This run uses the IHP SG13G2 PDK with a modified .lib file. The gates' delay, capacitance and power values were changed, so the results differ from those of the original IHP SG13G2. The other PDK files (.lef, .gds, wire RC) are unchanged.

===== config.mk =====
export PLATFORM = ihp-sg13g2
export DESIGN_NAME = conv_maxpool2x2_flat
export DESIGN_NICKNAME = d
export VERILOG_FILES = /design/src/rtl/conv_maxpool2x2_pkg.sv /design/src/rtl/conv_maxpool2x2_if.sv /design/src/rtl/conv_maxpool2x2_pool_line_buf.sv /design/src/rtl/conv_maxpool2x2.sv /design/src/flat_wrapper.sv
export SDC_FILE = /design/constraint.sdc
export NUM_CORES = 1
export LEC_CHECK = 0
export BUFFER_PORTS_ARGS = -buffer_cell sg13g2_buf_4
export CAP_MARGIN = 20
export CELL_PAD_IN_SITES_DETAIL_PLACEMENT = 0
export CELL_PAD_IN_SITES_GLOBAL_PLACEMENT = 1
export CORE_MARGIN = 20
export CORE_UTILIZATION = 49
export DETAILED_ROUTE_END_ITERATION = 10
export LIB_FILES = /design/modified/sg13g2_stdcell_typ_1p20V_25C.lib
export PLACE_DENSITY = 0.85
export REMOVE_ABC_BUFFERS = 1
export SETUP_SLACK_MARGIN = 0.4
export SLEW_MARGIN = 40
export SYNTH_ARGS = -nofsm -noshare
export SYNTH_HDL_FRONTEND = slang
export SYNTH_SLANG_ARGS = --single-unit

===== constraint.sdc =====
create_clock -name clock -period 3.08 [get_ports clock]
set_clock_uncertainty 0.15 [all_clocks]
set_input_delay 0.924 -clock clock [delete_from_list [all_inputs] [get_ports clock]]
set_output_delay 0.924 -clock clock [all_outputs]
set_load 0.005 [all_outputs]

===== src/rtl/conv_maxpool2x2_pkg.sv =====
// conv_maxpool2x2_pkg: shared defaults, FSM encoding and counter sizing for conv_maxpool2x2
package conv_maxpool2x2_pkg;
    localparam int DATA_W_DEF = 9;
    localparam int FM_W_DEF = 6;
    localparam int FM_H_DEF = 6;
    localparam logic [1:0] IDLE = 2'd0;
    localparam logic [1:0] RUN = 2'd1;
    localparam logic [1:0] FLUSH = 2'd2;
    function automatic int cnt_w(input int n);
        return n > 1 ? $clog2(n) : 1;
    endfunction
    localparam int POOL_W = FM_W_DEF / 2;
    localparam int COL_W = cnt_w(FM_W_DEF);
    localparam int ROW_W = cnt_w(FM_H_DEF);
endpackage


===== src/rtl/conv_maxpool2x2_if.sv =====
// conv_maxpool2x2_if: frame control, sample stream and pooled output stream of the pooling stage
interface conv_maxpool2x2_if #(
    parameter int DATA_W = conv_maxpool2x2_pkg::DATA_W_DEF
);
    logic start, in_valid, out_valid, done, busy;
    logic [DATA_W-1:0] in_data, out_data;
    modport master(output start, in_valid, in_data, input out_valid, out_data, done, busy);
    modport slave(input start, in_valid, in_data, output out_valid, out_data, done, busy);
endinterface


===== src/rtl/conv_maxpool2x2_pool_line_buf.sv =====
// conv_maxpool2x2_pool_line_buf: half-width line of pair maxima, one shared index, combinational read
module conv_maxpool2x2_pool_line_buf #(
    parameter int DATA_W = 9,
    parameter int DEPTH = 3,
    parameter int IDX_W = 2
) (
    input  logic              clock,
    input  logic              we,
    input  logic [IDX_W-1:0]  idx,
    input  logic [DATA_W-1:0] wdata,
    output logic [DATA_W-1:0] rdata
);
    logic [DATA_W-1:0] mem [DEPTH];
    // even rows deposit pair maxima; contents need no reset since they are rewritten before use
    always_ff @(posedge clock) begin
        if (we) mem[idx] <= wdata;
    end
    assign rdata = mem[idx];
endmodule


===== src/rtl/conv_maxpool2x2.sv =====
// conv_maxpool2x2: 2x2 stride-2 max pooling of the raster-ordered convolver stream
// Optional: define CONV_MAXPOOL_RELU_EN for signed input clamped at zero before comparison
module conv_maxpool2x2
    import conv_maxpool2x2_pkg::*;
#(
    parameter int DATA_W = DATA_W_DEF,
    parameter int FM_W = FM_W_DEF,
    parameter int FM_H = FM_H_DEF
) (
    input logic clock,
    input logic reset,
    conv_maxpool2x2_if.slave bus
);
    localparam int PW = FM_W / 2;
    localparam int CW = cnt_w(FM_W);
    localparam int RW = cnt_w(FM_H);
    localparam int IW = cnt_w(PW);
    logic [1:0] state;
    logic [CW-1:0] col;
    logic [RW-1:0] row;
    logic [DATA_W-1:0] pair, sample, pair_max, line_rd, pool_max, pool_data;
    logic [IW-1:0] idx;
    logic accept, last_col, last_row, complete, pool_valid;
    // a start pulse always wins over a sample arriving in the same cycle
    assign accept = state == RUN && bus.in_valid && !bus.start;
    assign last_col = col == CW'(FM_W - 1);
    assign last_row = row == RW'(FM_H - 1);
    assign complete = accept && col[0] && row[0];
    assign idx = IW'(col >> 1);
`ifdef CONV_MAXPOOL_RELU_EN
    assign sample = bus.in_data[DATA_W-1] ? '0 : bus.in_data;
    assign pair_max = $signed(pair) > $signed(sample) ? pair : sample;
    assign pool_max = $signed(line_rd) > $signed(pair_max) ? line_rd : pair_max;
`else
    assign sample = bus.in_data;
    assign pair_max = pair > sample ? pair : sample;
    assign pool_max = line_rd > pair_max ? line_rd : pair_max;
`endif
    conv_maxpool2x2_pool_line_buf #(.DATA_W(DATA_W), .DEPTH(PW), .IDX_W(IW)) pool_line_buf (
        .clock(clock),
        .we(accept && col[0] && !row[0]),
        .idx(idx),
        .wdata(pair_max),
        .rdata(line_rd)
    );
    // frame FSM, raster counters and the even-column pair register
    always_ff @(posedge clock or posedge reset) begin
        if (reset) begin
            state <= IDLE;
            col <= '0;
            row <= '0;
            pair <= '0;
        end else if (bus.start) begin
            state <= RUN;
            col <= '0;
            row <= '0;
            pair <= '0;
        end else if (state == FLUSH) begin
            state <= IDLE;
        end else if (accept) begin
            if (!col[0]) pair <= sample;
            col <= last_col ? '0 : col + 1'b1;
            if (last_col) row <= last_row ? '0 : row + 1'b1;
            if (last_col && last_row) state <= FLUSH;
        end
    end
    // registered pooled result, one cycle behind the window-completing sample
    always_ff @(posedge clock or posedge reset) begin
        if (reset) begin
            pool_valid <= 1'b0;
            pool_data <= '0;
        end else begin
            pool_valid <= complete;
            if (complete) pool_data <= pool_max;
        end
    end
    assign bus.out_valid = pool_valid;
    assign bus.out_data = pool_data;
    assign bus.done = state == FLUSH && !bus.start;
    assign bus.busy = state == RUN;
endmodule

===== src/flat_wrapper.sv =====
// flat-port wrapper written by rule: the top's interface ports become plain ports
module conv_maxpool2x2_flat import conv_maxpool2x2_pkg::*;
#(
    parameter int DATA_W = DATA_W_DEF,
    parameter int FM_W = FM_W_DEF,
    parameter int FM_H = FM_H_DEF
)
  (clock, reset, bus_start, bus_in_valid, bus_in_data, bus_out_valid, bus_out_data, bus_done, bus_busy);
  conv_maxpool2x2_if #(.DATA_W(DATA_W)) bus_i ();
  input logic clock;
  input logic reset;
  input wire logic [$bits(bus_i.start)-1:0] bus_start;
  input wire logic [$bits(bus_i.in_valid)-1:0] bus_in_valid;
  input wire logic [$bits(bus_i.in_data)-1:0] bus_in_data;
  output wire logic [$bits(bus_i.out_valid)-1:0] bus_out_valid;
  output wire logic [$bits(bus_i.out_data)-1:0] bus_out_data;
  output wire logic [$bits(bus_i.done)-1:0] bus_done;
  output wire logic [$bits(bus_i.busy)-1:0] bus_busy;
  assign bus_i.start = bus_start;
  assign bus_i.in_valid = bus_in_valid;
  assign bus_i.in_data = bus_in_data;
  assign bus_out_valid = bus_i.out_valid;
  assign bus_out_data = bus_i.out_data;
  assign bus_done = bus_i.done;
  assign bus_busy = bus_i.busy;
  conv_maxpool2x2 #(.DATA_W(DATA_W), .FM_W(FM_W), .FM_H(FM_H)) u_core (.clock(clock), .reset(reset), .bus(bus_i));
endmodule

===== ihp-sg13g2_excerpts/config.mk =====
# Excerpt of ihp-sg13g2/config.mk
# The design's config.mk overrides what is set with ?=.
export DONT_USE_CELLS += \
sg13g2_lgcp_1 \
sg13g2_sighold \
sg13g2_slgcp_1 \
sg13g2_dfrbp_2
export MIN_ROUTING_LAYER    ?= Metal2
export MAX_ROUTING_LAYER    ?= Metal5

===== ihp-sg13g2_excerpts/tech.lef =====
# Excerpt of ihp-sg13g2/lef/sg13g2_tech.lef
LAYER Metal1
  TYPE ROUTING ;
  DIRECTION HORIZONTAL ;
  PITCH 0.42 ;
  WIDTH 0.16 ;
END Metal1
LAYER Metal2
  TYPE ROUTING ;
  DIRECTION VERTICAL ;
  PITCH 0.48 ;
  WIDTH 0.20 ;
END Metal2
LAYER Metal3
  TYPE ROUTING ;
  DIRECTION HORIZONTAL ;
  PITCH 0.42 ;
  WIDTH 0.20 ;
END Metal3
LAYER Metal4
  TYPE ROUTING ;
  DIRECTION VERTICAL ;
  PITCH 0.48 ;
  WIDTH 0.20 ;
END Metal4
LAYER Metal5
  TYPE ROUTING ;
  DIRECTION HORIZONTAL ;
  PITCH 0.42 ;
  WIDTH 0.20 ;
END Metal5
# Excerpt of ihp-sg13g2/lef/sg13g2_stdcell.lef
SITE CoreSite
  CLASS CORE ;
  SIZE 0.48 BY 3.78 ;
END CoreSite

===== ihp-sg13g2_excerpts/setRC.tcl =====
# Excerpt of ihp-sg13g2/setRC.tcl
# kohm/um and pF/um, for estimates until the routed wires are extracted.
set_layer_rc -layer Metal2 -resistance 2.53519E-03 -capacitance 1.69121E-04
set_layer_rc -layer Metal3 -resistance 1.54329E-03 -capacitance 1.82832E-04
set_layer_rc -layer Metal4 -resistance 6.31424E-04 -capacitance 1.66454E-04
set_layer_rc -layer Metal5 -resistance 6.84051E-04 -capacitance 8.57431E-05
set_wire_rc -signal -resistance 2.07259E-03 -capacitance 1.73072E-04
set_wire_rc -clock -resistance 2.48603E-03 -capacitance 1.44812E-04

===== ihp-sg13g2_excerpts/modified/cells.lib =====
/* modified .lib (not the original values) */
/* An excerpt, not the whole library; the values are the modified ones that the flow read. Cells:
   for some kinds of gate, the type with the most total area after synthesis (run 1). It also covers
   part of the worst setup path after layout (run 1). Some of that path's arcs have their delay
   table, with only the index points near the path's slews and loads. Of an arc's conditions, only
   those that set its delay on the path are kept. The other tables are samples, cut to their first
   index points. Other cells, attributes and tables are omitted. */
/* /design/modified/sg13g2_stdcell_typ_1p20V_25C.lib (modified) */
library (sg13g2_stdcell_typ_1p20V_25C) {
  delay_model : table_lookup;
  capacitive_load_unit (1,pf);
  leakage_power_unit : "1pW";
  time_unit : "1ns";
  voltage_unit : "1V";
  nom_voltage : 1.2;
  power_lut_template (POWER_7x7ds1) {
    variable_1 : input_transition_time;
    variable_2 : total_output_net_capacitance;
  }
  lu_table_template (TIMING_DELAY_7x7ds1) {
    variable_1 : input_net_transition;
    variable_2 : total_output_net_capacitance;
  }
  power_lut_template (passive_POWER_7x1ds1) {
    variable_1 : input_transition_time;
  }
  cell (sg13g2_a21oi_1) {
    area : 9.072;
    cell_leakage_power : 162.557;
    pin (Y) {
      direction : "output";
      function : "!((A1*A2)+B1)";
      internal_power () {
        related_pin : "B1";
        rise_power (POWER_7x7ds1) {
          index_1 ("0.0186, 0.0966, 0.174");
          index_2 ("0.001, 0.0234, 0.039");
          values ( \
            "0.00141106, 0.0016926, 0.00166662", \
            "0.00137366, 0.00153601, 0.00156623", \
            "0.00147055, 0.00148784, 0.00152528" \
          );
        }
      }
    }
    pin (A1) {
      direction : "input";
      capacitance : 0.00355643;
      rise_capacitance : 0.00352339;
      fall_capacitance : 0.00358947;
    }
    pin (A2) {
      direction : "input";
      capacitance : 0.0035984;
      rise_capacitance : 0.00365307;
      fall_capacitance : 0.00354373;
    }
    pin (B1) {
      direction : "input";
      capacitance : 0.00339638;
      rise_capacitance : 0.00347958;
      fall_capacitance : 0.00331319;
    }
  }
  cell (sg13g2_a221oi_1) {
    area : 14.5152;
    pin (Y) {
      direction : "output";
      function : "!((A1*A2)+(B1*B2)+C1)";
      timing () {
        related_pin : "B1";
        timing_sense : negative_unate;
        timing_type : combinational;
        when : "(A1 * !A2 * B2 * !C1)";
        cell_rise (TIMING_DELAY_7x7ds1) {
          index_1 ("0.0186, 0.0966, 0.174");
          index_2 ("0.001, 0.0234");
          values ( \
            "0.104025, 0.322893", \
            "0.133094, 0.355286", \
            "0.154329, 0.38359" \
          );
        }
      }
    }
    pin (A1) {
      direction : "input";
      capacitance : 0.00350053;
      rise_capacitance : 0.00347067;
      fall_capacitance : 0.00353038;
    }
    pin (A2) {
      direction : "input";
      capacitance : 0.00354291;
      rise_capacitance : 0.0035999;
      fall_capacitance : 0.00348594;
    }
    pin (B1) {
      direction : "input";
      capacitance : 0.00345095;
      rise_capacitance : 0.00344113;
      fall_capacitance : 0.00346076;
    }
    pin (B2) {
      direction : "input";
      capacitance : 0.0035643;
      rise_capacitance : 0.00364059;
      fall_capacitance : 0.00348801;
    }
    pin (C1) {
      direction : "input";
      capacitance : 0.00336996;
      rise_capacitance : 0.00346138;
      fall_capacitance : 0.00327855;
    }
  }
  cell (sg13g2_and2_1) {
    area : 9.072;
    cell_leakage_power : 286.229;
    pin (X) {
      direction : "output";
      function : "(A*B)";
    }
    pin (A) {
      direction : "input";
      capacitance : 0.00289852;
      rise_capacitance : 0.00290058;
      fall_capacitance : 0.00289644;
    }
    pin (B) {
      direction : "input";
      capacitance : 0.00289118;
      rise_capacitance : 0.00295203;
      fall_capacitance : 0.00283032;
    }
  }
  cell (sg13g2_and4_1) {
    area : 14.5152;
    pin (X) {
      direction : "output";
      function : "(A*B*C*D)";
      timing () {
        related_pin : "A";
        timing_sense : positive_unate;
        timing_type : combinational;
        cell_rise (TIMING_DELAY_7x7ds1) {
          index_1 ("0.0966, 0.174, 0.3294, 0.6408");
          index_2 ("0.001, 0.0234, 0.039");
          values ( \
            "0.112211, 0.177382, 0.212862", \
            "0.131372, 0.197258, 0.232974", \
            "0.160299, 0.227757, 0.263653", \
            "0.201688, 0.274113, 0.309949" \
          );
        }
      }
    }
    pin (A) {
      direction : "input";
      capacitance : 0.00270154;
      rise_capacitance : 0.0026863;
      fall_capacitance : 0.00271678;
    }
    pin (B) {
      direction : "input";
      capacitance : 0.0028452;
      rise_capacitance : 0.0028845;
      fall_capacitance : 0.00280589;
    }
    pin (C) {
      direction : "input";
      capacitance : 0.00283996;
      rise_capacitance : 0.00288987;
      fall_capacitance : 0.00279005;
    }
    pin (D) {
      direction : "input";
      capacitance : 0.00284903;
      rise_capacitance : 0.0029097;
      fall_capacitance : 0.00278835;
    }
  }
  cell (sg13g2_buf_1) {
    area : 7.2576;
    cell_leakage_power : 109.214;
    pin (X) {
      direction : "output";
      function : "A";
    }
    pin (A) {
      direction : "input";
      capacitance : 0.00296504;
      rise_capacitance : 0.00300348;
      fall_capacitance : 0.00292661;
    }
  }
  cell (sg13g2_buf_4) {
    area : 14.5152;
    pin (X) {
      direction : "output";
      function : "A";
      timing () {
        related_pin : "A";
        timing_sense : positive_unate;
        timing_type : combinational;
        cell_fall (TIMING_DELAY_7x7ds1) {
          index_1 ("0.0186, 0.0966");
          index_2 ("0.001, 0.0936");
          values ( \
            "0.0487068, 0.0987839", \
            "0.0778792, 0.128743" \
          );
        }
      }
    }
    pin (A) {
      direction : "input";
      capacitance : 0.00484982;
      rise_capacitance : 0.00505555;
      fall_capacitance : 0.00464409;
    }
  }
  cell (sg13g2_dfrbpq_1) {
    area : 48.9888;
    cell_leakage_power : 566.673;
    pin (Q) {
      direction : "output";
      function : "IQ";
      timing () {
        related_pin : "CLK";
        timing_sense : non_unate;
        timing_type : rising_edge;
        cell_rise (TIMING_DELAY_7x7ds1) {
          index_1 ("0.0186, 0.0966, 0.174");
          index_2 ("0.001, 0.0234, 0.039");
          values ( \
            "0.164128, 0.232634, 0.278116", \
            "0.203577, 0.272687, 0.318291", \
            "0.23053, 0.299513, 0.345105" \
          );
        }
      }
    }
    pin (CLK) {
      direction : "input";
      capacitance : 0.00315744;
      rise_capacitance : 0.00338506;
      fall_capacitance : 0.00289187;
      internal_power () {
        rise_power (passive_POWER_7x1ds1) {
          index_1 ("0.0186, 0.0966, 0.174");
          values ( \
            "0.00684902, 0.00660951, 0.00662588" \
          );
        }
      }
    }
    pin (D) {
      direction : "input";
      capacitance : 0.00161837;
      rise_capacitance : 0.00160686;
      fall_capacitance : 0.00162988;
    }
    pin (RESET_B) {
      direction : "input";
      capacitance : 0.00579879;
      rise_capacitance : 0.00581011;
      fall_capacitance : 0.00578935;
    }
    ff (IQ,IQN) {
      clear : "RESET_B'";
      clocked_on : "CLK";
      next_state : "D";
    }
  }
  cell (sg13g2_inv_1) {
    area : 5.4432;
    cell_leakage_power : 63.6332;
    pin (Y) {
      direction : "output";
      function : "!(A)";
      timing () {
        related_pin : "A";
        timing_sense : negative_unate;
        timing_type : combinational;
        cell_rise (TIMING_DELAY_7x7ds1) {
          index_1 ("0.0186, 0.0966, 0.174");
          index_2 ("0.001, 0.0234, 0.039");
          values ( \
            "0.0119275, 0.0492402, 0.0743195", \
            "0.0231034, 0.0738798, 0.0999584", \
            "0.0286864, 0.0933974, 0.122517" \
          );
        }
      }
    }
    pin (A) {
      direction : "input";
      capacitance : 0.00410045;
      rise_capacitance : 0.00417446;
      fall_capacitance : 0.00402647;
    }
  }
  cell (sg13g2_mux2_1) {
    area : 18.144;
    cell_leakage_power : 381.825;
    pin (X) {
      direction : "output";
      function : "(!S*A0)+(S*A1)";
      timing () {
        related_pin : "A0";
        timing_sense : positive_unate;
        timing_type : combinational;
        cell_rise (TIMING_DELAY_7x7ds1) {
          index_1 ("0.0186, 0.0966, 0.174");
          index_2 ("0.001, 0.0234, 0.039");
          values ( \
            "0.055989, 0.106037, 0.137495", \
            "0.081157, 0.13144, 0.162967", \
            "0.0982836, 0.1492, 0.180828" \
          );
        }
      }
      internal_power () {
        related_pin : "S";
        rise_power (POWER_7x7ds1) {
          index_1 ("0.0186, 0.0966, 0.174");
          index_2 ("0.001, 0.0234, 0.039");
          values ( \
            "0.00526453, 0.00548527, 0.00550122", \
            "0.00521155, 0.0054211, 0.00545498", \
            "0.00519345, 0.00536194, 0.00539767" \
          );
        }
      }
    }
    pin (A0) {
      direction : "input";
      capacitance : 0.00328105;
      rise_capacitance : 0.00333115;
      fall_capacitance : 0.00323093;
    }
    pin (A1) {
      direction : "input";
      capacitance : 0.00340384;
      rise_capacitance : 0.00345374;
      fall_capacitance : 0.00335394;
    }
    pin (S) {
      direction : "input";
      capacitance : 0.00595937;
      rise_capacitance : 0.00601398;
      fall_capacitance : 0.00590476;
    }
  }
  cell (sg13g2_nand2_1) {
    area : 7.2576;
    cell_leakage_power : 120.243;
    pin (Y) {
      direction : "output";
      function : "!(A*B)";
    }
    pin (A) {
      direction : "input";
      capacitance : 0.00352083;
      rise_capacitance : 0.00357172;
      fall_capacitance : 0.00346995;
    }
    pin (B) {
      direction : "input";
      capacitance : 0.00363331;
      rise_capacitance : 0.00377716;
      fall_capacitance : 0.00348944;
    }
  }
  cell (sg13g2_nand2_2) {
    area : 10.8864;
    pin (Y) {
      direction : "output";
      function : "!(A*B)";
      timing () {
        related_pin : "B";
        timing_sense : negative_unate;
        timing_type : combinational;
        cell_fall (TIMING_DELAY_7x7ds1) {
          index_1 ("0.0966, 0.174, 0.3294");
          index_2 ("0.001, 0.0468");
          values ( \
            "0.0395753, 0.117406", \
            "0.0488011, 0.139175", \
            "0.060332, 0.174916" \
          );
        }
      }
    }
    pin (A) {
      direction : "input";
      capacitance : 0.00682178;
      rise_capacitance : 0.00693475;
      fall_capacitance : 0.00670882;
    }
    pin (B) {
      direction : "input";
      capacitance : 0.00697002;
      rise_capacitance : 0.00726182;
      fall_capacitance : 0.00667822;
    }
  }
  cell (sg13g2_nor2_1) {
    area : 7.2576;
    cell_leakage_power : 162.53;
    pin (Y) {
      direction : "output";
      function : "!(A+B)";
      timing () {
        related_pin : "A";
        timing_sense : negative_unate;
        timing_type : combinational;
        cell_rise (TIMING_DELAY_7x7ds1) {
          index_1 ("0.0186, 0.0966, 0.174");
          index_2 ("0.001, 0.0234, 0.039");
          values ( \
            "0.0268467, 0.110667, 0.168125", \
            "0.0419908, 0.130586, 0.188237", \
            "0.0502195, 0.147965, 0.206353" \
          );
        }
      }
    }
    pin (A) {
      direction : "input";
      capacitance : 0.00367922;
      rise_capacitance : 0.00364474;
      fall_capacitance : 0.00371371;
    }
    pin (B) {
      direction : "input";
      capacitance : 0.00353206;
      rise_capacitance : 0.00362125;
      fall_capacitance : 0.00344286;
    }
  }
  cell (sg13g2_o21ai_1) {
    area : 9.072;
    cell_leakage_power : 193.759;
    pin (Y) {
      direction : "output";
      function : "!((A1+A2)*B1)";
      timing () {
        related_pin : "A1";
        timing_sense : negative_unate;
        timing_type : combinational;
        cell_fall (TIMING_DELAY_7x7ds1) {
          index_1 ("0.0186, 0.0966");
          index_2 ("0.001, 0.0234");
          values ( \
            "0.0398547, 0.12159", \
            "0.0629625, 0.151837" \
          );
        }
      }
    }
    pin (A1) {
      direction : "input";
      capacitance : 0.00340527;
      rise_capacitance : 0.00349882;
      fall_capacitance : 0.00331171;
    }
    pin (A2) {
      direction : "input";
      capacitance : 0.00337401;
      rise_capacitance : 0.00356282;
      fall_capacitance : 0.0031852;
    }
    pin (B1) {
      direction : "input";
      capacitance : 0.00324173;
      rise_capacitance : 0.00333262;
      fall_capacitance : 0.00315084;
    }
  }
  cell (sg13g2_or2_1) {
    area : 9.072;
    cell_leakage_power : 110.299;
    pin (X) {
      direction : "output";
      function : "(A+B)";
      timing () {
        related_pin : "A";
        timing_sense : positive_unate;
        timing_type : combinational;
        cell_fall (TIMING_DELAY_7x7ds1) {
          index_1 ("0.0186, 0.0966");
          index_2 ("0.001, 0.0234");
          values ( \
            "0.0751099, 0.127475", \
            "0.0988913, 0.151922" \
          );
        }
      }
    }
    pin (A) {
      direction : "input";
      capacitance : 0.00308594;
      rise_capacitance : 0.00307413;
      fall_capacitance : 0.00309774;
    }
    pin (B) {
      direction : "input";
      capacitance : 0.0028714;
      rise_capacitance : 0.0029362;
      fall_capacitance : 0.00280659;
    }
  }
  cell (sg13g2_tiehi) {
    area : 7.2576;
    cell_leakage_power : 85.3572;
    pin (L_HI) {
      direction : "output";
      function : "1";
    }
  }
  cell (sg13g2_xnor2_1) {
    area : 14.5152;
    cell_leakage_power : 329.156;
    pin (Y) {
      direction : "output";
      function : "!(A^B)";
      timing () {
        related_pin : "A";
        timing_sense : non_unate;
        timing_type : combinational;
        cell_rise (TIMING_DELAY_7x7ds1) {
          index_1 ("0.0186, 0.0966, 0.174");
          index_2 ("0.001, 0.0234, 0.039");
          values ( \
            "0.0505884, 0.173366, 0.257003", \
            "0.0762022, 0.203282, 0.287257", \
            "0.0921139, 0.229121, 0.313822" \
          );
        }
      }
    }
    pin (A) {
      direction : "input";
      capacitance : 0.00550935;
      rise_capacitance : 0.00554188;
      fall_capacitance : 0.00547683;
    }
    pin (B) {
      direction : "input";
      capacitance : 0.00498654;
      rise_capacitance : 0.00500742;
      fall_capacitance : 0.00496567;
    }
  }
}

Results with the modified .lib:
Use of the excerpt's cells after synthesis (run 1)
- cells by type (cell type ; number ; area of all instances (um2)):
    dfrbpq_1 ; 54 ; 2645.4
    mux2_1 ; 32 ; 580.6
    a21oi_1 ; 39 ; 353.8
    nor2_1 ; 29 ; 210.5
    nand2_1 ; 23 ; 166.9
    a221oi_1 ; 11 ; 159.7
    inv_1 ; 28 ; 152.4
    and2_1 ; 16 ; 145.2
    o21ai_1 ; 16 ; 145.2
    buf_1 ; 14 ; 101.6
    buf_4 ; 7 ; 101.6
    or2_1 ; 10 ; 90.7
    and4_1 ; 6 ; 87.1
    xnor2_1 ; 5 ; 72.6
    nand2_2 ; 1 ; 10.9
    tiehi ; 1 ; 7.3
    other types (18) ; 106 ; 1244.3
    total ; 398 ; 6275.6

Worst setup path after layout (run 1), arc by arc
Extracted parasitics: loads include the wires, and delays are computed at the effective capacitance, not at the whole load.
- path type: input to register
- arrival at the input port: 0.9240 ns
- arcs (cell type ; arc ; edges ; input wire delay (ns) ; input transition (ns) ; output load (pF) ; cell delay (ns) ; arrival at the output (ns)):
    buf_4 ; A to X ; fall to fall ; 0.0001 ; 0.0001 ; 0.0264 ; 0.0553 ; 0.9794
    or2_1 ; A to X ; fall to fall ; 0.0003 ; 0.0259 ; 0.0048 ; 0.0861 ; 1.0658
    a221oi_1 ; B1 to Y ; fall to rise ; 0.0000 ; 0.0271 ; 0.0084 ; 0.1796 ; 1.2454
    and4_1 ; A to X ; rise to rise ; 0.0000 ; 0.1891 ; 0.0040 ; 0.1431 ; 1.3885
    o21ai_1 ; A1 to Y ; rise to fall ; 0.0000 ; 0.0354 ; 0.0121 ; 0.0862 ; 1.4747
    buf_2 ; A to X ; fall to fall ; 0.0001 ; 0.0778 ; 0.0373 ; 0.1074 ; 1.5822
    buf_8 ; A to X ; fall to fall ; 0.0006 ; 0.0546 ; 0.0204 ; 0.0679 ; 1.6507
    a21o_2 ; A2 to X ; fall to fall ; 0.0001 ; 0.0188 ; 0.0331 ; 0.1957 ; 1.8466
    a221oi_1 ; B1 to Y ; fall to rise ; 0.0003 ; 0.0832 ; 0.0075 ; 0.1921 ; 2.0390
    or4_1 ; B to X ; rise to rise ; 0.0001 ; 0.1761 ; 0.0346 ; 0.1927 ; 2.2318
    nand2_2 ; B to Y ; rise to fall ; 0.0006 ; 0.1198 ; 0.0282 ; 0.0903 ; 2.3227
    buf_4 ; A to X ; fall to fall ; 0.0005 ; 0.0749 ; 0.0168 ; 0.0783 ; 2.4015
    and2_1 ; A to X ; fall to fall ; 0.0003 ; 0.0225 ; 0.0039 ; 0.0509 ; 2.4526
    or4_1 ; A to X ; fall to fall ; 0.0000 ; 0.0184 ; 0.0046 ; 0.1623 ; 2.6149
- arrival: 2.6150 ns
- data required time: 2.9993 ns
- path slack: 0.3843 ns

Results with the modified .lib:
==> out/qor.txt, run 1 <==
wire length on Metal4 = 580 um
Max VDD drop = 3750 uV
drt first pass iters = 4
die area = 23500 um2
final setup fails = 0
Num CTS Buffers = 9
kind of start point of the critical path = primary input
Compound-Gate Fraction of Synth Area = 15.8%
status = finished clean
max-cap check violation count = 0
Yosys warning count = 1
antenna violations before repair = 0
HPWL Detailed = 9.03 mm
r2r setup slk = 0.78 ns
Final nets = 499
Rel. slew slack = 77.5%
Area after DPL = 6750 um2
Slew Limit Fails = 0
DRT iter0 DRCs = 156
CP Capture Type = flip-flop
crit path DAT = 2.61 ns
wirelength, routed = 12.0 mm
Peak Freq = 371 MHz
Area Overhead vs Synth = 15.1%
Clock Latency Late Sink = 0.19 ns
placed cells = 456
Pleak = 512 nW
# fillers = 677
post-synthesis mux area share = 9.57%
worst setup path category = in2reg
Synth area leader = dfrbpq_1
I/O pins = 25
starting density of the core = 50.8%
Final Cycle Share = 87.5%
Sink Count = 54
PD cells = 189 nW/um2
GRT Overall Usage = 6.82%
Tmin final = 2.70 ns
row cnt = 29
crit path max fanout = 6
total grt overflow = 0
cell area after synthesis = 6280 um2
Clock Root Buffer = buf_4
share of the synthesized area in the top cell type = 42.2%
Fin. Hold Viols = 0
pins over their fanout limit = 0
Metal3 routed WL = 5.21 mm
most common cell after layout, fill and taps aside = dfrbpq_1
Clock Pin Slew Worst Setup and Hold Paths = 0.04 ns
H-tree level count = 3
n_diodes = 0
Seq cells post-synth = 54
vias in the first global route = 3020
largest cells by area after synthesis = dfrbpq_1, mux2_1, a21oi_1
simple-gate share of the synthesized area = 23.0%
Syn Area/Cell = 15.8 um2
die span in y = 153 um
Tapcell Cnt = 0
final design utilization = 58.4%
min-delay worst type = reg2reg
largest family of logic cells by synthesized area = simple AND/OR/NAND/NOR gates
Die Wd = 153 um
XOR/XNOR share of the synthesized area = 1.62%
sequential area share after synthesis = 42.2%
drt wl/cell = 24.6 um
cells after synthesis = 398
Post-Layout Cell Count = 486
maximum number of pins on one net before global-route repair = 9
DRC violations left = 0
post-route cell area = 7230 um2
DRT Metal2 WL = 6.18 mm
CTS tree = done
RePlAce Congestion = 0.492
antenna-violating nets left = 0
Via-to-Cell Ratio = 6.27
via count = 3047
post-synth cell types = 34
Max Buffers Root-to-Sink = 2
commonest cells after routing, fill and taps aside = dfrbpq_1, buf_1, a21oi_1
port bufs = 24
predominant post-synthesis flop cell = dfrbpq_1
Worst Tran Pin Value = 0.565 ns
layout cell share with drive strength beyond 1 = 15.2%
first-pass GRT wire length = 18.5 mm
RSZ-0062 raised after global routing = yes
CP Data Required Time = 3.00 ns
core box area = 12400 um2
==> critical path, cell delays in order <==
cell and delay [ns]:
buf_4 0.06, or2_1 0.09, a221oi_1 0.18, and4_1 0.14, o21ai_1 0.09, buf_2 0.11
buf_8 0.07, a21o_2 0.20, a221oi_1 0.19, or4_1 0.19, nand2_2 0.09, buf_4 0.08
and2_1 0.05, or4_1 0.16
==> cell type report <==
cell class / instances / area (um2) / area share, %
inverter: 28 / 152 / 2.11
clock buffer: 11 / 149 / 2.06
sequential: 54 / 2650 / 36.6
tie: 27 / 196 / 2.71
timing repair buffer: 80 / 904 / 12.5
multi-input combinational: 286 / 3180 / 44.0
==> registers in the layout (all words and copies together), names as in the netlist <==
name and flops:
u_core.pair 9, u_core.state 2, u_core.row 3, u_core.col 3, u_core.bus.out_valid 1, u_core.pool_line_buf.mem 27, u_core.bus.out_data 9
==> cells in the mapped netlist, drive strengths merged, types with 7 or more instances <==
cell type / count
and3: 11
nand3: 10
nor3: 7
nand4: 10
inv: 28
buf: 29
nand2b: 9
a22oi: 11
nand2: 24
a21o: 9
nor2: 29
mux2: 33
and2: 17
or2: 10
a221oi: 11
nor4: 7
o21ai: 16
a21oi: 46
dfrbpq: 54
==> path summary, 6_finish.rpt <==
kind	to	startpoint	cells past startpoint
max	u_core.bus.out_data[5]	bus_in_data[5]	14
min	u_core.pool_line_buf.mem[1][6]	u_core.pool_line_buf.mem[1][6]	2
max reg2reg	u_core.bus.out_data[3]	u_core.col[1]	13
min reg2reg	u_core.pool_line_buf.mem[1][6]	u_core.pool_line_buf.mem[1][6]	2
max in group asynchronous	u_core.bus.out_data[6]	reset	5
min in group asynchronous	u_core.bus.out_data[5]	reset	2
==> per-layer routing <==
| layer | up-vias | track usage [%] | share of wire (%) |
|---|---|---|---|
| Metal1 | 1596 | - | - |
| Metal2 | 1357 | 16.6 | 52 |
| Metal3 | 94 | 11.0 | 44 |
| Metal4 | 0 | 0.351 | 4.8 |
| Metal5 | - | 0 | 0 |
==> power by group <==
part           total [mW]  internal (mW)  switching [mW]
logic               0.436          0.137           0.299
registers           0.689          0.652          0.0365
clock network       0.244         0.0809           0.163
==> cell families after synthesis <==
family / count (synthesis)
AO/OA/AOI/OAI: 93
XOR/XNOR: 7
buffers and inverters: 57
flip-flops: 54
multiplexers: 33
other: 1
AND/OR/NAND/NOR: 153
==> timing repair <==
| action | 4_1_cts | 5_1_grt |
|---|---|---|
| hold buffers | 0 | 0 |
| endpoints found under the hold margin | 0 | 0 |
| setup buffers | 7 | 12 |
| resized for setup | 7 | 25 |
| endpoints found under the setup margin | 6 | 7 |
| pin swaps | 3 | 19 |
==> per-stage QoR <==
step           hold slack, ns  TNS (ns)  total power [mW]  setup WS (ns)
6_report                0.149         0              1.37          0.384
5_1_grt                 0.161         0              1.46          0.351
4_1_cts                 0.150         0              1.33          0.402
3_5_place_dp            0.136         0              1.07         0.0737
3_3_place_gp            0.135         0              1.07          0.103
2_1_floorplan           0.124     -3.72             0.943         -0.545
(Power assumes the default switching activity.)
==> run 2: changes to the inputs <==
--- a/config.mk
+++ b/config.mk
@@ -9,14 +9,14 @@
 export CAP_MARGIN = 20
 export CELL_PAD_IN_SITES_DETAIL_PLACEMENT = 0
 export CELL_PAD_IN_SITES_GLOBAL_PLACEMENT = 1
-export CORE_MARGIN = 20
+export CORE_MARGIN = 30
 export CORE_UTILIZATION = 49
 export DETAILED_ROUTE_END_ITERATION = 10
 export LIB_FILES = /design/modified/sg13g2_stdcell_typ_1p20V_25C.lib
 export PLACE_DENSITY = 0.85
-export REMOVE_ABC_BUFFERS = 1
 export SETUP_SLACK_MARGIN = 0.4
 export SLEW_MARGIN = 40
 export SYNTH_ARGS = -nofsm -noshare
 export SYNTH_HDL_FRONTEND = slang
+export SYNTH_HIERARCHICAL = 1
 export SYNTH_SLANG_ARGS = --single-unit
Results with the modified .lib:
==> out/qor.txt, run 2 <==
status = finished clean
crit path DAT = 2.50 ns
reg2reg path depth = 14
cells after synthesis = 348
DRC violations left = 0
# fillers = 643
kind of start point of the critical path = primary input
die area = 28500 um2
post-synth cell types = 36
Clock Pin Slew Worst Setup and Hold Paths = 0.04 ns
Area Overhead vs Synth = 13.9%
Yosys warning count = 5
Via-to-Cell Ratio = 6.06
cell area after synthesis = 5800 um2
Clock Latency Late Sink = 0.19 ns
total grt overflow = 0
I/O pins = 25
drt wl/cell = 25.1 um
drt first pass iters = 4
Num CTS Buffers = 9
Peak Freq = 386 MHz
first-pass GRT wire length = 16.9 mm
CP Data Required Time = 2.99 ns
Final nets = 442
Fin. Hold Viols = 0
r2r setup slk = 0.95 ns
RePlAce Congestion = 0.508
synth cell count leaders = dfrbpq_1, mux2_1, inv_1, a21oi_1, nor2_1
Max VDD drop = 1790 uV
via count = 2600
largest cells by area after synthesis = dfrbpq_1, mux2_1, a21oi_1
antenna-violating nets left = 0
R2R Path End = u_core/bus.out_data[6]
layout cell share with drive strength beyond 1 = 12.6%
port bufs = 24
Rel. slew slack = 85.9%
most common cell after layout, fill and taps aside = dfrbpq_1
Pleak = 479 nW
Post-Layout Cell Count = 429
post-route cell area = 6600 um2
min-delay worst type = reg2reg
starting density of the core = 50.5%
Reg power frac = 53.2%
RSZ-0062 raised after global routing = no
predominant post-synthesis flop cell = dfrbpq_1
vias in the first global route = 2648
CP Capture Type = flip-flop
crit path max fanout = 7
Syn Area/Cell = 16.7 um2
commonest cells after routing, fill and taps aside = dfrbpq_1, mux2_1, inv_1
sequential area share after synthesis = 45.7%
row cnt = 28
hold slack final = 0.152 ns
Crit path max-delay family = compound AO/OA/AOI/OAI gates
Max Buffers Root-to-Sink = 2
placed cells = 412
die span in y = 169 um
core box area = 11500 um2
CTS tree = done
Switching Fraction = 33.5%
Biggest register = u_core/pool_line_buf/mem
max reg flops = 27
Clock Root Buffer = buf_4
Final Cycle Share = 84.1%
PD cells = 195 nW/um2
pins over their fanout limit = 0
CP Depth = 15
reg2reg start = u_core/pair[5]
GRT Overall Usage = 5.15%
antenna violations before repair = 0
Slew Limit Fails = 0
wirelength, routed = 10.7 mm
worst setup path category = in2reg
CP peak stage delay = 0.18 ns
Gate power share = 27.4%
Power Total = 1.29 mW
Worst Tran Pin Value = 0.355 ns
hold path endpoint = u_core/pool_line_buf/mem[0][0]
Setup TNS = 0 ns
Seq cells post-synth = 54
Tapcell Cnt = 0
Synth area leader = dfrbpq_1
most common cell in the netlist = dfrbpq_1
DRT iter0 DRCs = 131
Area after DPL = 6380 um2
hold buffer count at CTS = 0
maximum number of pins on one net before global-route repair = 9
final setup fails = 0
Worst Hold Depth = 1
NetSw = 0.430 mW
Sink Count = 54
n_diodes = 0
max-cap check violation count = 0
Hold Crit Start = u_core/pool_line_buf/mem[0][0]
clock network fraction of total power = 19.5%
HPWL Detailed = 8.50 mm
CP Buf/Inv Count = 4
critical path, cell by cell = buf_4 -> nor2b_1 -> a21oi_2 -> a21o_1 -> a22oi_1 -> buf_2 -> buf_1 -> a21o_1 -> a221oi_1 -> a221oi_1 -> nand3b_1 -> o21ai_1 -> buf_4 -> mux2_1 -> mux2_1
Int Pwr = 0.855 mW
share of the synthesized area in the top cell type = 45.7%
H-tree level count = 3
Die Wd = 169 um
Tmin final = 2.59 ns
slowest CP cell = a221oi_1
[run 2: cell count changes after synthesis, sizes merged, moves of 5 or more]
cell	before	now
and3	11	4
nor2b	6	16
a221oi	11	5
buf	29	14
mux2	33	47
nand2	24	19
or4	5	0
nand4	10	3
and2	17	6
nor2	29	20
a21oi	46	27
inv	28	36
nor3	7	13
[run 2: worst max-delay path by stage]
stage                   start  slack (ns)                endpoint
2_1_floorplan  bus_in_data[5]        0.48  u_core/bus.out_data[1]
3_3_place_gp   bus_in_data[0]        0.14  u_core/bus.out_data[4]
3_5_place_dp   bus_in_data[0]        0.10  u_core/bus.out_data[3]
4_1_cts        bus_in_data[5]        0.41  u_core/bus.out_data[3]
5_1_grt        bus_in_data[6]        0.39  u_core/bus.out_data[3]
6_report       bus_in_data[6]        0.49  u_core/bus.out_data[6]
[run 2: repair_timing]
item | 4_1_cts | 5_1_grt
setup endpoints to repair | 6 | 8
setup buffers | 3 | 3
pin swaps | 2 | 4
resized for setup | 0 | 7
[run 2: layer usage]
layer	GRT usage, %	wire (um)
Metal2	12.6	5650
Metal5	0	3
Metal3	8.44	4900
Metal4	0	193
[run 2: final cells by class]
type | count | area (um2) | share of cell area (%)
Timing Repair Buffer | 58 | 610 | 9.24
Sequential cell | 54 | 2650 | 40.1
Multi-Input combinational cell | 243 | 2810 | 42.5
Inverter | 36 | 196 | 2.97
Tie cell | 27 | 196 | 2.97
Clock buffer | 11 | 149 | 2.25
[run 2: worst register-to-register path, stage delays in order, from the launching register on]
cell	delay, ns
dfrbpq_1	0.27
nor2b_2	0.11
a21oi_2	0.07
a21o_1	0.14
a22oi_1	0.15
buf_2	0.12
buf_1	0.07
a21o_1	0.13
a221oi_1	0.10
a221oi_1	0.18
nand3b_1	0.10
o21ai_1	0.11
buf_4	0.12
mux2_1	0.12
mux2_1	0.08
[run 2: cell families (layout without fill, tap and decap cells)]
| logic type | after synthesis | after routing | synth area share (%) |
|---|---|---|---|
| compound gates | 69 | 69 | 12.4 |
| xor+xnor | 8 | 8 | 2.00 |
| buf+inv | 50 | 105 | 6.07 |
| flops | 54 | 54 | 45.7 |
| mux | 47 | 47 | 14.8 |
| other cells | 1 | 27 | 0.125 |
| simple gates | 119 | 119 | 19.0 |
[run 2: per-stage QoR]
step | worst slack (ns) | utilization (%)
floorplan | 0.482 | -
global placement | 0.138 | 55.6
detailed placement | 0.103 | 55.6
CTS | 0.412 | 57.1
global route | 0.386 | 57.5
finish | 0.490 | 57.5
[run 2: power by group through the flow]
stage | clock network (mW) | logic, mW | registers (mW)
after floorplan | 0 | 0.260 | 0.679
after global placement | 0 | 0.332 | 0.687
after detailed placement | 0 | 0.337 | 0.691
after CTS | 0.257 | 0.340 | 0.684
after global routing | 0.278 | 0.393 | 0.690
final | 0.250 | 0.352 | 0.683
==> run 3: changes to the inputs <==
--- a/config.mk
+++ b/config.mk
@@ -10,10 +10,10 @@
 export CELL_PAD_IN_SITES_DETAIL_PLACEMENT = 0
 export CELL_PAD_IN_SITES_GLOBAL_PLACEMENT = 1
 export CORE_MARGIN = 30
-export CORE_UTILIZATION = 49
+export CORE_UTILIZATION = 44
 export DETAILED_ROUTE_END_ITERATION = 10
 export LIB_FILES = /design/modified/sg13g2_stdcell_typ_1p20V_25C.lib
-export PLACE_DENSITY = 0.85
+export PLACE_DENSITY = 0.81
 export SETUP_SLACK_MARGIN = 0.4
 export SLEW_MARGIN = 40
 export SYNTH_ARGS = -nofsm -noshare
==> constraint.sdc (replaced) <==
create_clock -name clock -period 2.3 [get_ports clock]
set_clock_uncertainty 0.15 [all_clocks]
set_input_delay 0.69 -clock clock [delete_from_list [all_inputs] [get_ports clock]]
set_output_delay 0.69 -clock clock [all_outputs]
set_load 0.005 [all_outputs]
Results with the modified .lib:
==> out/qor.txt, run 3 (synthesis gave the netlist of run 2 again) <==
status = finished clean
PD cells = 245 nW/um2
r2r setup slk = 0.24 ns
# fillers = 751
Switching Fraction = 33.3%
RePlAce Congestion = 0.489
HPWL Detailed = 8.51 mm
Tapcell Cnt = 0
Via-to-Cell Ratio = 5.72
via count = 2749
Post-Layout Cell Count = 481
die span in y = 175 um
Clock Latency Late Sink = 0.20 ns
Int Pwr = 1.17 mW
sequential cell area = 2650 um2
CP Capture Type = flip-flop
antenna violations before repair = 0
kind of start point of the critical path = primary input
max-cap check violation count = 0
Metal4 GRT Util = 0%
Area Overhead vs Synth = 24.1%
Die Wd = 175 um
maximum number of pins on one net before global-route repair = 9
port bufs = 24
Metal3 routed WL = 4.81 mm
Reg power frac = 51.9%
n_diodes = 0
wirelength, routed = 11.0 mm
Num CTS Buffers = 9
Biggest register = u_core/pool_line_buf/mem
Sink Count = 54
most common cell after layout, fill and taps aside = buf_1
final setup fails = 0
Gate power share = 29.1%
Worst Tran Pin Value = 0.303 ns
antenna-violating nets left = 0
NetSw = 0.587 mW
Hold Crit Start = u_core/pool_line_buf/mem[0][0]
Pleak = 559 nW
R2R Path End = u_core/bus.out_data[4]
worst setup path category = in2reg
Final nets = 494
global routing usage on Metal3 = 7.87%
crit path max fanout = 6
CTS tree = done
vias in the first global route = 2778
Clock Pin Slew Worst Setup and Hold Paths = 0.04 ns
RSZ-0062 raised after global routing = yes
hold buffer count at CTS = 0
Peak Freq = 443 MHz
row cnt = 30
total grt overflow = 0
Tmin final = 2.26 ns
Rel. slew slack = 87.9%
Worst Hold Depth = 1
global routing Metal2 resource utilization = 11.9%
GRT Max-Usage Layer = Metal2
Final Cycle Share = 98.2%
commonest cells after routing, fill and taps aside = buf_1, dfrbpq_1, mux2_1
GRT Overall Usage = 4.84%
reg2reg path depth = 14
max reg flops = 27
layout cell share with drive strength beyond 1 = 14.8%
placed cells = 452
Slew Limit Fails = 0
min-delay worst type = reg2reg
clock network fraction of total power = 19.0%
DRT iter0 DRCs = 132
Max Buffers Root-to-Sink = 2
reg2reg start = u_core/pair[5]
DRT Metal2 WL = 5.89 mm
CP Data Required Time = 2.22 ns
drt wl/cell = 22.8 um
hold slack final = 0.149 ns
H-tree level count = 3
starting density of the core = 44.7%
hold path endpoint = u_core/pool_line_buf/mem[0][0]
Fin. Hold Viols = 0
Clock Root Buffer = buf_4
drt first pass iters = 4
I/O pins = 25
crit path DAT = 2.18 ns
DRC violations left = 0
Max VDD drop = 3860 uV
pins over their fanout limit = 0
multi-input combinational cell area = 2860 um2
die area = 30500 um2
first-pass GRT wire length = 17.2 mm
core box area = 13000 um2
wire length on Metal4 = 267 um
run 3: cell types whose count changed in the layout (fill, tap and decap cells not counted), moves of 2 or more:
cell | before | now
a21oi_2 | 3 | 8
buf_1 | 29 | 74
nor4_2 | 0 | 2
buf_4 | 34 | 28
buf_16 | 0 | 2
nor4_1 | 4 | 2
buf_2 | 6 | 10
buf_8 | 0 | 7
a21oi_1 | 24 | 19
run 3: final cells by class:
cell class,count,area share (%)
timing repair buffer,110,15.9
inverter,36,2.73
tie,27,2.73
sequential,54,36.8
multi-input combinational,243,39.8
clock buffer,11,2.07
run 3: power groups by stage:
stage               clock, mW  sequential [mW]  combinational (mW)
finish                  0.335            0.915               0.512
global route            0.382            0.923               0.571
CTS                     0.349            0.916               0.489
detailed placement          0            0.926               0.474
global placement            0            0.923               0.462
floorplan                   0            0.909               0.349
run 3: critical path: stages:
cell and delay (ns):
buf_4 0.06, nor2b_2 0.08, nor4_1 0.04, and2_1 0.06, a22oi_1 0.11, buf_2 0.10
buf_1 0.07, buf_2 0.06, a21o_1 0.12, a221oi_1 0.09, a221oi_1 0.20, nand3b_1 0.10
o21ai_1 0.10, buf_4 0.11, mux2_1 0.12, mux2_1 0.08
run 3: per-layer routing:
| layer | part of all wire [%] | vias to the layer above |
|---|---|---|
| Metal1 | - | 1485 |
| Metal2 | 54 | 1218 |
| Metal3 | 44 | 46 |
| Metal4 | 2.4 | 0 |
| Metal5 | 0 | - |
run 3: how the worst max path moves through the flow:
stage / cells past startpoint / from / slack (ns) / end
after floorplan: 13 / bus_in_data[4] / -0.05 / u_core/bus.out_data[1]
after global placement: 14 / bus_in_data[5] / -0.13 / u_core/bus.out_data[3]
after detailed placement: 15 / bus_in_data[4] / -0.15 / u_core/bus.out_data[2]
after CTS: 14 / bus_in_data[7] / 0.08 / u_core/bus.out_data[4]
after global routing: 17 / bus_in_data[5] / -0.06 / u_core/bus.out_data[4]
final: 16 / bus_in_data[0] / 0.04 / u_core/bus.out_data[4]
run 3: timing repair:
action	CTS	global route
pin swaps	14	19
setup buffers	11	7
setup endpoints to repair	8	11
gates resized for setup	7	21
run 3: stage by stage:
| step | cell area [um2] | power [mW] | setup TNS, ns | worst slack, ns | util (%) |
|---|---|---|---|---|---|
| final | 7190 | 1.76 | 0 | 0.0420 | 55.5 |
| after floorplan | 5990 | 1.26 | -0.328 | -0.0548 | - |
| after global routing | 7190 | 1.88 | -0.391 | -0.0601 | 55.5 |
| after detailed placement | 6690 | 1.40 | -1.06 | -0.148 | 51.7 |
| after CTS | 6970 | 1.75 | 0 | 0.0846 | 53.8 |
| after global placement | 6690 | 1.38 | -0.902 | -0.126 | 51.7 |
